`src/rtl/serial_pkg.sv`:
```
// ----------------------------------------------------------------------------
// serial_pkg
// Shared types and helpers for the serial shift engine.
//   t_serial_state : engine state (Ready = idle, Transmit = shifting a word)
//   calc_half_div  : number of in_clk cycles per serial_clk half period,
//                    floor(main_hz / serial_hz / 2), never less than 1
// ----------------------------------------------------------------------------
package serial_pkg;

    typedef enum logic [0:0] {
        Ready    = 1'b0,
        Transmit = 1'b1
    } t_serial_state;

    function automatic int calc_half_div(input int main_hz, input int serial_hz);
        int half;
        if (serial_hz <= 0) begin
            return 1;
        end
        half = main_hz / serial_hz / 2;
        return (half < 1) ? 1 : half;
    endfunction

endpackage

```
`src/rtl/serial_clkgen.sv`:
```
// ----------------------------------------------------------------------------
// serial_clkgen
// Divides in_clk down to serial_clk: serial_clk toggles once every HALF
// in_clk cycles, so its period is 2*HALF in_clk cycles with 50% duty.
// Ports:
//   in_clk     in   main clock (divider source)
//   in_rst     in   asynchronous, active-high reset
//   serial_clk out  divided clock; sits at IDLE_LEVEL while in reset
// Parameters:
//   HALF       in_clk cycles per serial_clk half period (>= 1)
//   IDLE_LEVEL serial_clk level during and right after reset
// ----------------------------------------------------------------------------
module serial_clkgen #(
    parameter int   HALF       = 2,
    parameter logic IDLE_LEVEL = 1'b1
) (
    input  logic in_clk,
    input  logic in_rst,
    output logic serial_clk
);

    // One bit of counter is kept even when HALF = 1 so the compare below
    // stays well formed; the counter then simply stays at zero.
    localparam int            CW   = (HALF > 1) ? $clog2(HALF) : 1;
    localparam logic [CW-1:0] LAST = CW'(HALF - 1);

    logic [CW-1:0] div_cnt_reg;
    logic          serial_clk_reg;

    always_ff @(posedge in_clk or posedge in_rst) begin
        if (in_rst) begin
            div_cnt_reg    <= '0;
            serial_clk_reg <= IDLE_LEVEL;
        end else if (div_cnt_reg == LAST) begin
            div_cnt_reg    <= '0;
            serial_clk_reg <= ~serial_clk_reg;
        end else begin
            div_cnt_reg    <= div_cnt_reg + CW'(1);
        end
    end

    assign serial_clk = serial_clk_reg;

endmodule

```
`src/rtl/serial.sv`:
```
// ----------------------------------------------------------------------------
// serial
// SPI-style master shift engine: full-duplex, BITS-wide words, words streamed
// back to back while in_enable stays high.
// Ports:
//   in_clk            in   main clock, divided down to serial_clk
//   in_rst            in   asynchronous, active-high reset
//   in_enable         in   transfer enable (hold high to stream words)
//   in_parallel       in   word to transmit, captured when its bit 0 goes out
//   in_serial         in   serial data from the device
//   out_serial        out  serial data to the device
//   out_parallel      out  last complete received word
//   out_word_finished out  one serial_clk period pulse after a word completes
//   out_next_word     out  high while the last bit of a word is on the line
//   out_ready         out  high while idle
//   out_clk           out  serial clock to the device (gated when idle)
// Build option:
//   SERIAL_SYNC_ENABLE_EN  when defined, in_enable is passed through a 2-flop
//                          synchronizer clocked on the output edge; otherwise
//                          in_enable must already be in the serial_clk domain.
// ----------------------------------------------------------------------------
module serial
    import serial_pkg::*;
#(
    parameter int BITS                    = 8,
    parameter int LOWBIT_FIRST            = 1,
    parameter int MAIN_CLK_HZ             = 50_000_000,
    parameter int SERIAL_CLK_HZ           = 10_000_000,
    parameter int SERIAL_CLK_INACTIVE     = 1,
    parameter int SERIAL_DATA_INACTIVE    = 0,
    parameter int KEEP_SERIAL_CLK_RUNNING = 0,
    parameter int FROM_FPGA_FALLING_EDGE  = 1,
    parameter int TO_FPGA_FALLING_EDGE    = 1
) (
    input  logic            in_clk,
    input  logic            in_rst,
    input  logic            in_enable,
    input  logic [BITS-1:0] in_parallel,
    input  logic            in_serial,
    output logic            out_serial,
    output logic [BITS-1:0] out_parallel,
    output logic            out_word_finished,
    output logic            out_next_word,
    output logic            out_ready,
    output logic            out_clk
);

    localparam int               HALF      = calc_half_div(MAIN_CLK_HZ, SERIAL_CLK_HZ);
    localparam int               CNT_W     = (BITS > 1) ? $clog2(BITS) : 1;
    localparam logic [CNT_W-1:0] LAST_BIT  = CNT_W'(BITS - 1);
    localparam logic             IDLE_CLK  = (SERIAL_CLK_INACTIVE != 0);
    localparam logic             IDLE_DATA = (SERIAL_DATA_INACTIVE != 0);

    // ------------------------------------------------------------------
    // Clocks. The shift logic runs on rising edges of tx_clk / rx_clk,
    // which are serial_clk inverted where the falling edge was selected.
    // ------------------------------------------------------------------
    logic serial_clk;
    logic tx_clk;
    logic rx_clk;

    serial_clkgen #(
        .HALF       (HALF),
        .IDLE_LEVEL (IDLE_CLK)
    ) u_clkgen (
        .in_clk     (in_clk),
        .in_rst     (in_rst),
        .serial_clk (serial_clk)
    );

    assign tx_clk = (FROM_FPGA_FALLING_EDGE != 0) ? ~serial_clk : serial_clk;
    assign rx_clk = (TO_FPGA_FALLING_EDGE   != 0) ? ~serial_clk : serial_clk;

    // ------------------------------------------------------------------
    // Enable, optionally synchronized into the output-edge domain.
    // ------------------------------------------------------------------
    logic enable_int;

`ifdef SERIAL_SYNC_ENABLE_EN
    logic [1:0] enable_sync_reg;

    always_ff @(posedge tx_clk or posedge in_rst) begin
        if (in_rst) begin
            enable_sync_reg <= '0;
        end else begin
            enable_sync_reg <= {enable_sync_reg[0], in_enable};
        end
    end

    assign enable_int = enable_sync_reg[1];
`else
    assign enable_int = in_enable;
`endif

    // ------------------------------------------------------------------
    // Transmit side: state, bit counter and TX shift register, all on the
    // output edge. bit_cnt_reg is the index of the bit currently on the
    // line; the edge that loads a word also puts its first bit out.
    // ------------------------------------------------------------------
    t_serial_state   state_reg, state_next;
    logic [CNT_W-1:0] bit_cnt_reg, bit_cnt_next;
    logic [BITS-1:0]  tx_shift_reg, tx_shift_next;
    logic [BITS-1:0]  tx_shift_adv;
    logic             last_bit;

    assign last_bit = (bit_cnt_reg == LAST_BIT);

    // The outgoing bit always sits at one end of the register; advancing
    // moves the next bit into that position.
    genvar gi;
    generate
        for (gi = 0; gi < BITS; gi++) begin : g_tx_adv
            if (LOWBIT_FIRST != 0) begin : g_lsb
                if (gi == BITS - 1) begin : g_top
                    assign tx_shift_adv[gi] = 1'b0;
                end else begin : g_mid
                    assign tx_shift_adv[gi] = tx_shift_reg[gi+1];
                end
            end else begin : g_msb
                if (gi == 0) begin : g_bot
                    assign tx_shift_adv[gi] = 1'b0;
                end else begin : g_mid
                    assign tx_shift_adv[gi] = tx_shift_reg[gi-1];
                end
            end
        end
    endgenerate

    always_ff @(posedge tx_clk or posedge in_rst) begin
        if (in_rst) begin
            state_reg    <= Ready;
            bit_cnt_reg  <= '0;
            tx_shift_reg <= '0;
        end else begin
            state_reg    <= state_next;
            bit_cnt_reg  <= bit_cnt_next;
            tx_shift_reg <= tx_shift_next;
        end
    end

    always_comb begin
        state_next    = state_reg;
        bit_cnt_next  = bit_cnt_reg;
        tx_shift_next = tx_shift_reg;
        unique case (state_reg)
            Ready: begin
                if (enable_int) begin
                    state_next    = Transmit;
                    bit_cnt_next  = '0;
                    tx_shift_next = in_parallel;
                end
            end
            Transmit: begin
                if (!enable_int) begin
                    // Dropping enable during the last bit ends the word cleanly;
                    // dropping it earlier abandons the word.
                    state_next   = Ready;
                    bit_cnt_next = '0;
                end else if (last_bit) begin
                    // Roll straight into the next word with no gap.
                    bit_cnt_next  = '0;
                    tx_shift_next = in_parallel;
                end else begin
                    bit_cnt_next  = bit_cnt_reg + CNT_W'(1);
                    tx_shift_next = tx_shift_adv;
                end
            end
            default: begin
                state_next   = Ready;
                bit_cnt_next = '0;
            end
        endcase
    end

    // ------------------------------------------------------------------
    // Receive side, on the sample edge. The sample edge always lands after
    // the output edge that launched the bit (half a period later, or on the
    // following output edge when both use the same edge), so bit_cnt_reg
    // here still names the bit being sampled.
    // ------------------------------------------------------------------
    logic [BITS-1:0] rx_shift_reg;
    logic [BITS-1:0] rx_shift_next;
    logic [BITS-1:0] parallel_reg;
    logic            word_finished_reg;
    logic            word_done;

    assign word_done = (state_reg == Transmit) && last_bit;

    generate
        for (gi = 0; gi < BITS; gi++) begin : g_rx_shift
            if (LOWBIT_FIRST != 0) begin : g_lsb
                // First bit received drifts down to bit 0.
                if (gi == BITS - 1) begin : g_top
                    assign rx_shift_next[gi] = in_serial;
                end else begin : g_mid
                    assign rx_shift_next[gi] = rx_shift_reg[gi+1];
                end
            end else begin : g_msb
                // First bit received drifts up to bit BITS-1.
                if (gi == 0) begin : g_bot
                    assign rx_shift_next[gi] = in_serial;
                end else begin : g_mid
                    assign rx_shift_next[gi] = rx_shift_reg[gi-1];
                end
            end
        end
    endgenerate

    always_ff @(posedge rx_clk or posedge in_rst) begin
        if (in_rst) begin
            rx_shift_reg      <= '0;
            parallel_reg      <= '0;
            word_finished_reg <= 1'b0;
        end else begin
            word_finished_reg <= word_done;
            if (state_reg == Transmit) begin
                rx_shift_reg <= rx_shift_next;
            end
            // Publish the word including the bit sampled at this very edge.
            if (word_done) begin
                parallel_reg <= rx_shift_next;
            end
        end
    end

    // ------------------------------------------------------------------
    // Outputs
    // ------------------------------------------------------------------
    logic tx_bit;

    assign tx_bit = (LOWBIT_FIRST != 0) ? tx_shift_reg[0] : tx_shift_reg[BITS-1];

    assign out_serial        = (state_reg == Transmit) ? tx_bit : IDLE_DATA;
    assign out_parallel      = parallel_reg;
    assign out_word_finished = word_finished_reg;
    assign out_next_word     = word_done;
    assign out_ready         = (state_reg == Ready);
    assign out_clk           = ((state_reg == Transmit) || (KEEP_SERIAL_CLK_RUNNING != 0))
                               ? serial_clk : IDLE_CLK;

endmodule

```
`config.mk`:
```
export PLATFORM = asap7
export DESIGN_NAME = serial
export DESIGN_NICKNAME = d
export VERILOG_FILES = /design/src/rtl/serial_pkg.sv /design/src/rtl/serial_clkgen.sv /design/src/rtl/serial.sv
export SDC_FILE = /design/constraint.sdc
export NUM_CORES = 1
export LEC_CHECK = 0
export BUFFER_PORTS_ARGS = -buffer_cell BUFx2_ASAP7_75t_R
export CORE_MARGIN = 1.5
export CORE_UTILIZATION = 41
export CORNER = WC
export DETAILED_ROUTE_END_ITERATION = 8
export GPL_TIMING_DRIVEN = 0
export HOLD_SLACK_MARGIN = 12.0
export PLACE_DENSITY = 0.66
export SYNTH_ARGS = -nofsm -noshare
export SYNTH_HDL_FRONTEND = slang
export SYNTH_SLANG_ARGS = --single-unit
```
`constraint.sdc`:
```
# times in ps, capacitances in fF
create_clock -name in_clk -period 490 [get_ports in_clk]
set_input_delay 98 -clock in_clk [delete_from_list [all_inputs] [get_ports in_clk]]
set_output_delay 98 -clock in_clk [all_outputs]
set_load 1 [all_outputs]
```
==> results of run 1 <==
[layout make-up]
type | instances | share of cell area
Buffer | 8 | 0.02973
Clock buffer | 3 | 0.008413
Inverter | 21 | 0.03870
Multi-Input combinational cell | 74 | 0.2995
Sequential cell | 30 | 0.4375
Tap cell | 52 | 0.05833
Tie cell | 30 | 0.05048
Timing Repair Buffer | 25 | 0.07740
[final timing paths]
path / from / slack, ps / depth (start not counted) / to
worst min register to register: u_clkgen.div_cnt_reg / 79 / 0 / u_clkgen.div_cnt_reg
max in group asynchronous: in_rst / 329 / 3 / u_clkgen.serial_clk
min in group asynchronous: in_rst / 118 / 3 / u_clkgen.serial_clk
worst max register to register: u_clkgen.serial_clk / 180 / 1 / u_clkgen.serial_clk
worst max-delay path: u_clkgen.serial_clk / 61 / 2 / out_clk
worst min-delay path: u_clkgen.div_cnt_reg / 79 / 0 / u_clkgen.div_cnt_reg
[placed cells by master, fill, tap and decap left out, types with 2 or more instances in the layout]
master	netlist	layout
AND3x1	2	2
AOI21x1	3	3
OAI21x1	7	7
AO21x1	4	4
NOR2x1	2	2
AOI22x1	6	6
OA21x2	17	17
DFFASRHQNx1	30	30
NAND2x1	7	7
INVx2	1	2
AND2x2	5	5
OR2x2	11	11
INVx1	19	18
BUFx6f	2	2
BUFx3	3	3
BUFx2	3	30
XOR2x2	2	2
TIEHIx1	1	30
OA211x2	2	2
[power groups by stage]
stage               Combinational (mW)  Clock [mW]  Sequential (mW)
CTS                            0.00713     0.00703          0.00329
detailed placement             0.00712           0          0.00333
floorplan                      0.00464           0          0.00337
global placement               0.00647           0          0.00339
global route                   0.00767     0.00752          0.00329
finish                         0.00715     0.00701          0.00329
[worst max-delay path, stage by stage, from the launching register on]
cell         delay [ps]
DFFASRHQNx1         204
NAND2x1              31
BUFx2                42
[layer usage]
layer	part of all wire	global-route usage
M2	0.41	0.09446
M3	0.51	0.09490
M4	0.055	0.01008
M5	0.017	0.006271
M6	0	0
M7	0	0
[cell families after synthesis]
group                     after synthesis  share of synthesized area
buffers and inverters                  29                    0.08414
xor gates and xnor gates                2                    0.01530
other                                   1                   0.002086
and+or+nand+nor                        31                     0.1342
AOI/OAI and AO/OA                      41                     0.2218
DFF                                    30                     0.5424
[through the flow]
stage	setup WS (ps)	instance area [um^2]	hold WS (ps)	cells
4_1_cts	55.68	26.00	79.01	243
3_3_place_gp	112.5	25.50	75.75	239
3_5_place_dp	109.7	25.78	76.13	240
6_report	60.91	26.00	79.45	243
5_1_grt	40.16	26.00	81.24	243
2_1_floorplan	178.7	22.23	72.86	163
==> impl_metrics.sql, run 1 <==
INSERT INTO impl_metrics (metric_group, metric, value, unit) VALUES
('synth', 'synth-main-ff-cell', 'DFFASRHQNx1', ''),
('synth', 'postSynthAreaPerCell', '0.1565', 'um^2'),
('final_layout', 'nFillCells', '278', ''),
('die', 'core.rowCount', '26', ''),
('synth', 'ys_seq_elements', '30', ''),
('timing', 'peak_clock_frequency_supported_by_timing', '2331', 'MHz'),
('clock_network', 'worstSkewPairLatency', '47', 'ps'),
('clock_network', 'cts_root_buf', 'BUFx2', ''),
('drt', 'detail_route.first_pass.iterations', '2', ''),
('clock_network', 'cts_tree', 'built', ''),
('die', 'core_area', '50.04', 'um^2'),
('synth', 'synth.distinct_cells', '26', ''),
('die', 'fp.dieW', '10.15', 'um'),
('critical_path', 'worst-path-max-fanout', '30', ''),
('drt', 'initialDrtViolationCount', '26', ''),
('power', 'pwr-share-clk', '0.402', ''),
('synth', 'yosys.cell_count.top_type', 'DFFASRHQNx1', ''),
('synth', 'synth_top_cell_by_area', 'DFFASRHQNx1', ''),
('final_layout', 'final-seq-area', '11.37', 'um^2'),
('drt', 'vias_per_cell', '5.412', ''),
('synth', 'synth_sequential_area_ratio', '0.5424', ''),
('power', 'power_switching', '0.006596', 'mW'),
('synth', 'ys_top_cells_by_area', 'DFFASRHQNx1, OA21x2, OR2x2, AOI22x1, INVx1', ''),
('drt', 'detail_route.drc_violations', '0', ''),
('power', 'power.share.sequential', '0.189', ''),
('outcome', 'outcome', 'completed', ''),
('die', 'num_io_pins', '25', ''),
('critical_path', 'timing.critical_path.arrival', '331', 'ps'),
('die', 'die_height', '10.15', 'um'),
('final_layout', 'finalCoreUtilization', '0.5195', ''),
('drt', 'routed_wl', '343', 'um'),
('clock_network', 'cts_hold_repair.buffers', '0', ''),
('timing', 'untimed_endpoints', '40', ''),
('drt', 'm4_routed_wirelength', '19', 'um'),
('synth', 'synthesis.area', '20.97', 'um^2'),
('critical_path', 'critical_path_class', 'flop to output pin', ''),
('grt', 'grt-ovfl-total', '0', ''),
('synth', 'post_synth_most_frequent_cells', 'DFFASRHQNx1, INVx1, OA21x2', ''),
('clock_network', 'cts_inserted_buffers', '3', ''),
('timing', 'drv_slew', '0', ''),
('final_layout', 'multi_input_comb_area', '7.786', 'um^2'),
('timing', 'finClkSkew', '0.09995', 'ps'),
('synth', 'synthArstFlopShare', '1.000', ''),
('die', 'start_util', '0.4190', ''),
('power', 'power.share.switching', '0.3779', ''),
('grt', 'grt_use_total', '0.04291', ''),
('final_layout', 'drive_above_1_share', '0.3979', ''),
('drt', 'drtAntennaViolNets', '0', ''),
('timing', 'final.period_utilization', '0.8757', ''),
('synth', 'yosys_warnings', '1', ''),
('power', 'internal_power', '0.01061', 'mW'),
('synth', 'post-synth-top-area-fraction', '0.5424', ''),
('grt', 'first_global_vias', '1342', ''),
('timing', 'timing.setup.tns', '0', 'ps'),
('power', 'power.ir.vdd_worst', '0.4521', 'mV'),
('drt', 'post_drt_wl_per_cell', '1.412', 'um'),
('power', 'power', '0.01745', 'mW'),
('critical_path', 'worstSetupStartpointType', 'flop', ''),
('final_layout', 'finish.net_count', '205', ''),
('timing', 'max_slew_margin', '0.09529', ''),
('timing', 'finalWorstPathRequiredPeriod', '429.1', 'ps'),
('drt', 'm2Wirelength', '142', 'um'),
('drt', 'detailroute.via_count', '1315', ''),
('timing', 'final-hold-violation-count', '0', ''),
('timing', 'setup_viol', '0', ''),
('timing', 'unclocked_pins', '28', ''),
('final_layout', 'area_growth', '23.99', '%'),
('flow_run', 'drv.max_cap_violation_count', '0', ''),
('power', 'pwr_density_cell', '671.4', 'nW/um^2'),
('place', 'post-dp-hpwl', '266.4', 'um'),
('place', 'place.port_buffers', '24', '');
(Power assumes the default switching activity.)
==> run 2: changes to the inputs <==
--- a/config.mk
+++ b/config.mk
@@ -6,6 +6,7 @@
 export NUM_CORES = 1
 export LEC_CHECK = 0
 export BUFFER_PORTS_ARGS = -buffer_cell BUFx2_ASAP7_75t_R
+export CORE_ASPECT_RATIO = 1.4
 export CORE_MARGIN = 1.5
 export CORE_UTILIZATION = 41
 export CORNER = WC
@@ -13,6 +14,7 @@
 export GPL_TIMING_DRIVEN = 0
 export HOLD_SLACK_MARGIN = 12.0
 export PLACE_DENSITY = 0.66
+export REMOVE_ABC_BUFFERS = 1
 export SYNTH_ARGS = -nofsm -noshare
 export SYNTH_HDL_FRONTEND = slang
 export SYNTH_SLANG_ARGS = --single-unit
==> run 2 against run 1 <==
- worst setup slack improved by 5.3 ps
- wire length shrank 4.4%
- first-iteration DRC count rose by 12%
- sequential share of layout area increased by 0.42 points
- final cell count increased by 0.82%
- critical path depth unchanged
- combinational power fell by 2%
- critical path type unchanged
- critical endpoint unchanged
- largest power group unchanged
- highest routed layer unchanged
==> impl_metrics.sql, run 2 (synthesis results as in run 1) <==
INSERT INTO impl_metrics (metric_group, metric, value, unit) VALUES
('critical_path', 'ff2ff_setup_slack', '183', 'ps'),
('timing', 'final.period_utilization', '0.8649', ''),
('drt', 'vias_per_cell', '5.400', ''),
('power', 'pwr_density_cell', '664.4', 'nW/um^2'),
('critical_path', 'cp.required', '392', 'ps'),
('power', 'pwr-share-comb', '0.409', ''),
('timing', 'worstMarginPinSlew', '284.0', 'ps'),
('timing', 'setup_repair_after_global_routing_missed_its_margin', 'no', ''),
('timing', 'setup_viol', '0', ''),
('critical_path', 'slowest_stage', 'DFFASRHQNx1', ''),
('clock_network', 'cts_root_buf', 'BUFx2', ''),
('power', 'power.share.sequential', '0.193', ''),
('timing', 'max_slew_margin', '0.1124', ''),
('critical_path', 'critical_path_class', 'flop to output pin', ''),
('drt', 'm4_routed_wirelength', '22', 'um'),
('die', 'core.rowCount', '30', ''),
('final_layout', 'finish.net_count', '199', ''),
('timing', 'final-hold-violation-count', '0', ''),
('place', 'post-dp-hpwl', '259.1', 'um'),
('drt', 'initialDrtViolationCount', '29', ''),
('timing', 'peak_clock_frequency_supported_by_timing', '2360', 'MHz'),
('timing', 'unclocked_pins', '28', ''),
('timing', 'finClkSkew', '0.4801', 'ps'),
('grt', 'grt_first_pass_wirelength', '562', 'um'),
('critical_path', 'critPathMaxStageDelay', '202', 'ps'),
('grt', 'grt-ovfl-total', '0', ''),
('flow_run', 'drv.max_cap_violation_count', '0', ''),
('clock_network', 'cts_hold_repair.buffers', '0', ''),
('critical_path', 'cp_cell_sequence', 'NAND2x1 -> BUFx2', ''),
('drt', 'routed_wl', '328', 'um'),
('critical_path', 'timing.critical_path.max_delay_family', 'flip-flops', ''),
('outcome', 'outcome', 'completed', ''),
('drt', 'detail_route.drc_violations', '0', ''),
('critical_path', 'worst_setup_path_end_kind', 'output pin', ''),
('critical_path', 'timing.critical_path.arrival', '326', 'ps'),
('critical_path', 'worstReg2RegEnd', 'u_clkgen.serial_clk', ''),
('drt', 'm2Wirelength', '131', 'um'),
('power', 'pwr-share-clk', '0.398', ''),
('timing', 'timing.setup.tns', '0', 'ps'),
('die', 'start_util', '0.4318', ''),
('final_layout', 'area_growth', '22.81', '%'),
('clock_network', 'cts_tree', 'built', ''),
('clock_network', 'cts_inserted_buffers', '3', ''),
('grt', 'grt_use_total', '0.03968', ''),
('die', 'num_io_pins', '25', ''),
('critical_path', 'worst-path-max-fanout', '30', ''),
('place', 'place.port_buffers', '24', ''),
('die', 'fp.dieW', '9.043', 'um'),
('critical_path', 'timing.rr.start', 'u_clkgen.serial_clk', ''),
('clock_network', 'cts_post_setup_buffers_inserted', '0', ''),
('die', 'die_height', '11.46', 'um'),
('clock_network', 'cts.repair.resized', '0', ''),
('grt', 'largest_net_degree_at_the_start_of_global_routing', '31', ''),
('clock_network', 'htree_num_levels', '1', ''),
('place', 'placedInstanceArea', '25.53', 'um^2'),
('critical_path', 'cp.buffers_inverters', '1', ''),
('power', 'power.share.switching', '0.3714', ''),
('power', 'internal_power', '0.01052', 'mW'),
('die', 'die-area', '103.6', 'um^2'),
('drt', 'post_drt_wl_per_cell', '1.339', 'um'),
('timing', 'drv_slew', '0', ''),
('final_layout', 'layout_common_cells', 'DFFASRHQNx1, TIEHIx1, BUFx2, INVx1, OA21x2', ''),
('critical_path', 'worstSetupStartpointType', 'flop', ''),
('place', 'routabilityCongestion', '0.5005', ''),
('die', 'core_area', '48.55', 'um^2'),
('power', 'power_leakage', '236.1', 'nW'),
('drt', 'wl_m3', '165', 'um'),
('critical_path', 'critPathLaunch', 'u_clkgen.serial_clk', ''),
('timing', 'untimed_endpoints', '40', ''),
('timing', 'finalWorstPathRequiredPeriod', '423.8', 'ps'),
('min_path', 'min_path_type', 'input pin to async pin', ''),
('grt', 'first_global_vias', '1273', ''),
('clock_network', 'cts.reportedPaths.clkPinSlew', '11', 'ps'),
('final_layout', 'drive_above_1_share', '0.3784', ''),
('critical_path', 'number_of_cells_on_the_worst_reg_to_reg_path', '1', ''),
('power', 'power', '0.01711', 'mW'),
('final_layout', 'final_cell_area', '25.75', 'um^2'),
('drt', 'detailroute.via_count', '1323', ''),
('power', 'power_switching', '0.006355', 'mW'),
('clock_network', 'clock_path_buffers', '2', ''),
('clock_network', 'worstSkewPairLatency', '48', 'ps'),
('final_layout', 'antenna_cells_inserted', '0', ''),
('drt', 'detail_route.first_pass.iterations', '2', ''),
('power', 'power.ir.vdd_worst', '0.2268', 'mV'),
('drt', 'drtAntennaViolNets', '0', '');
-- run 2: worst max path at each step --
stage / slack (ps) / depth (start not counted) / end
2_1_floorplan: 179 / 1 / out_clk
3_3_place_gp: 110 / 2 / out_clk
3_5_place_dp: 116 / 2 / out_clk
4_1_cts: 63 / 2 / out_clk
5_1_grt: 48 / 2 / out_clk
6_report: 66 / 2 / out_clk
-- run 2: power groups by stage --
stage | clock, mW | combinational (mW) | sequential [mW]
finish | 0.00681 | 0.00700 | 0.00330
global route | 0.00734 | 0.00744 | 0.00329
CTS | 0.00684 | 0.00698 | 0.00330
detailed placement | 0 | 0.00697 | 0.00333
global placement | 0 | 0.00635 | 0.00339
floorplan | 0 | 0.00434 | 0.00337
-- run 2: stage by stage --
stage               std cells    util  setup slack (ps)  hold WS, ps
global route              245  0.5303             47.57        72.63
CTS                       245  0.5303             63.40        72.81
detailed placement        242  0.5258             116.0        76.12
global placement          239  0.5141             109.7        75.75
finish                    245  0.5303             66.19        71.78
floorplan                 155       -             178.7        72.86
-- run 2: metal layers --
metal | vias to the layer above | global-route usage | share of wire
M5 | 0 | 0.01388 | 0.027
M3 | 67 | 0.08316 | 0.50
M1 | 504 | - | -
M4 | 11 | 0.008143 | 0.067
M7 | - | 0 | 0
M6 | 0 | 0 | 0
M2 | 741 | 0.08702 | 0.40
-- run 2: cell type report --
| type | instances | area [um^2] |
|---|---|---|
| clock buffer | 3 | 0.2187 |
| fill | 258 | 22.80 |
| inverter | 21 | 1.006 |
| multi-input combinational | 74 | 7.786 |
| sequential | 30 | 11.37 |
| tap | 60 | 1.750 |
| tie | 30 | 1.312 |
| timing repair buffer | 27 | 2.304 |
==> run 3: changes to the inputs <==
--- a/config.mk
+++ b/config.mk
@@ -14,7 +14,6 @@
 export GPL_TIMING_DRIVEN = 0
 export HOLD_SLACK_MARGIN = 12.0
 export PLACE_DENSITY = 0.66
-export REMOVE_ABC_BUFFERS = 1
 export SYNTH_ARGS = -nofsm -noshare
 export SYNTH_HDL_FRONTEND = slang
 export SYNTH_SLANG_ARGS = --single-unit
==> run 3 against run 2 <==
- clock skew is 0.82 ps higher
- power up 0.48%
- via count grew 0.60%
- critical path depth grew 1
- design area increased by 3.0%
- register-to-register slack improved by 70 ps
- critical endpoint unchanged
==> impl_metrics.sql, run 3 (synthesis results as in run 1) <==
INSERT INTO impl_metrics (metric_group, metric, value, unit) VALUES
('outcome', 'outcome', 'completed', ''),
('timing', 'timing.setup.tns', '0', 'ps'),
('drt', 'routed_wl', '358', 'um'),
('clock_network', 'htree_num_levels', '1', ''),
('final_layout', 'finalCoreUtilization', '0.5462', ''),
('clock_network', 'clock_path_buffers', '2', ''),
('critical_path', 'worst-path-max-fanout', '12', ''),
('power', 'pwr_density_cell', '648.1', 'nW/um^2'),
('drt', 'detail_route.drc_violations', '0', ''),
('place', 'post-dp-hpwl', '279.3', 'um'),
('clock_network', 'worstSkewPairLatency', '47', 'ps'),
('clock_network', 'cts_tree', 'built', ''),
('timing', 'untimed_endpoints', '40', ''),
('timing', 'worstMarginPinSlew', '158.7', 'ps'),
('place', 'place.port_buffers', '24', ''),
('drt', 'post_drt_wl_per_cell', '1.415', 'um'),
('grt', 'first_global_vias', '1337', ''),
('min_path', 'min_path_type', 'input pin to async pin', ''),
('drt', 'initialDrtViolationCount', '37', ''),
('timing', 'finalWorstPathRequiredPeriod', '389.7', 'ps'),
('timing', 'postLayoutSetupSlackWorst', '100.3', 'ps'),
('grt', 'grt_use_total', '0.04425', ''),
('critical_path', 'worst_setup_path_end_kind', 'output pin', ''),
('timing', 'setup_viol', '0', ''),
('clock_network', 'cts.reportedPaths.clkPinSlew', '11', 'ps'),
('final_layout', 'final-seq-area', '11.37', 'um^2'),
('timing', 'peak_clock_frequency_supported_by_timing', '2566', 'MHz'),
('final_layout', 'area_growth', '26.50', '%'),
('critical_path', 'cp.required', '392', 'ps'),
('final_layout', 'final_cell_area', '26.52', 'um^2'),
('die', 'start_util', '0.4318', ''),
('grt', 'grt_first_pass_wirelength', '618', 'um'),
('timing', 'drv_slew', '0', ''),
('drt', 'detail_route.first_pass.iterations', '2', ''),
('drt', 'drtAntennaViolNets', '0', ''),
('clock_network', 'cts_hold_repair.buffers', '0', ''),
('power', 'power.ir.vdd_worst', '0.1353', 'mV'),
('place', 'routabilityCongestion', '0.5126', ''),
('clock_network', 'cts_root_buf', 'BUFx2', ''),
('die', 'fp.dieW', '9.043', 'um'),
('final_layout', 'final_cells', '253', ''),
('die', 'die-area', '103.6', 'um^2'),
('final_layout', 'nFillCells', '269', ''),
('power', 'power', '0.01719', 'mW'),
('place', 'post-place-ws', '111.2', 'ps'),
('critical_path', 'critical_path_class', 'flop to output pin', ''),
('flow_run', 'drv.max_cap_violation_count', '0', ''),
('die', 'num_io_pins', '25', ''),
('critical_path', 'worstSetupStartpointType', 'flop', ''),
('timing', 'unclocked_pins', '28', ''),
('final_layout', 'layout_common_cells', 'BUFx2, DFFASRHQNx1, TIEHIx1, INVx1, OA21x2', ''),
('critical_path', 'timing.critical_path.arrival', '292', 'ps'),
('drt', 'detailroute.via_count', '1331', ''),
('grt', 'largest_net_degree_at_the_start_of_global_routing', '31', ''),
('final_layout', 'antenna_cells_inserted', '0', ''),
('power', 'power_leakage', '257.7', 'nW'),
('place', 'post-place-cells', '248', ''),
('timing', 'final.period_utilization', '0.7952', ''),
('timing', 'finClkSkew', '1.302', 'ps'),
('clock_network', 'cts_inserted_buffers', '3', ''),
('die', 'core_area', '48.55', 'um^2'),
('clock_network', 'cts_post_setup_buffers_inserted', '0', ''),
('die', 'core.rowCount', '30', ''),
('drt', 'm2Wirelength', '135', 'um'),
('clock_network', 'cts.repair.resized', '0', ''),
('grt', 'grt-ovfl-total', '0', ''),
('timing', 'finalHoldWorstSlack', '72.56', 'ps'),
('final_layout', 'drive_above_1_share', '0.4041', ''),
('die', 'die_height', '11.46', 'um'),
('final_layout', 'finish.net_count', '207', ''),
('final_layout', 'multi_input_comb_area', '7.786', 'um^2'),
('drt', 'm4_routed_wirelength', '21', 'um'),
('place', 'placedInstanceArea', '26.01', 'um^2'),
('drt', 'wl_m3', '191', 'um'),
('timing', 'final-hold-violation-count', '0', ''),
('timing', 'max_slew_margin', '0.5040', ''),
('drt', 'vias_per_cell', '5.261', ''),
('timing', 'setup_repair_after_global_routing_missed_its_margin', 'no', '');
## run 3: cell types whose count changed in the layout (fill, tap and decap cells not counted)
cell,previous run,this run
BUFx3,0,3
BUFx2,27,30
BUFx6f,2,4
## run 3: metal layers
layer | global-route usage | share of wire | vias up
M7 | 0 | 0 | -
M6 | 0 | 0 | 0
M5 | 0.009516 | 0.025 | 0
M4 | 0.01262 | 0.059 | 11
M3 | 0.09663 | 0.53 | 43
M2 | 0.09457 | 0.38 | 757
M1 | - | - | 520
## run 3: critical path, cell delays in order (launching register included)
cell and delay [ps]:
DFFASRHQNx1 136, BUFx6f 56, NAND2x1 19, BUFx2 31
## run 3: worst paths after layout
kind	start	to	slack [ps]	depth (start not counted)
min	in_rst	u_clkgen.div_cnt_reg	73	2
max in group asynchronous	in_rst	u_clkgen.serial_clk	366	2
max	u_clkgen.serial_clk	out_clk	100	3
max reg2reg	u_clkgen.serial_clk	u_clkgen.serial_clk	253	1
min in group in_clk	u_clkgen.div_cnt_reg	u_clkgen.div_cnt_reg	80	0
min reg2reg	u_clkgen.div_cnt_reg	u_clkgen.div_cnt_reg	80	0
## run 3: power by group
part / internal [mW] / total (mW) / switching, mW
Combinational: 0.00262 / 0.00717 / 0.00437
Clock: 0.00475 / 0.00672 / 0.00197
Sequential: 0.00323 / 0.00330 / 0
Total: 0.0106 / 0.0172 / 0.00633
## run 3: cell type report
type,count,share of cell area
plain buffers,8,0.02914
well taps,60,0.06597
flip-flops and latches,30,0.4288
repair buffers,27,0.08686
inverters,21,0.03793
clock buffers,3,0.008246
tie cells,30,0.04948
multi-input cells,74,0.2936
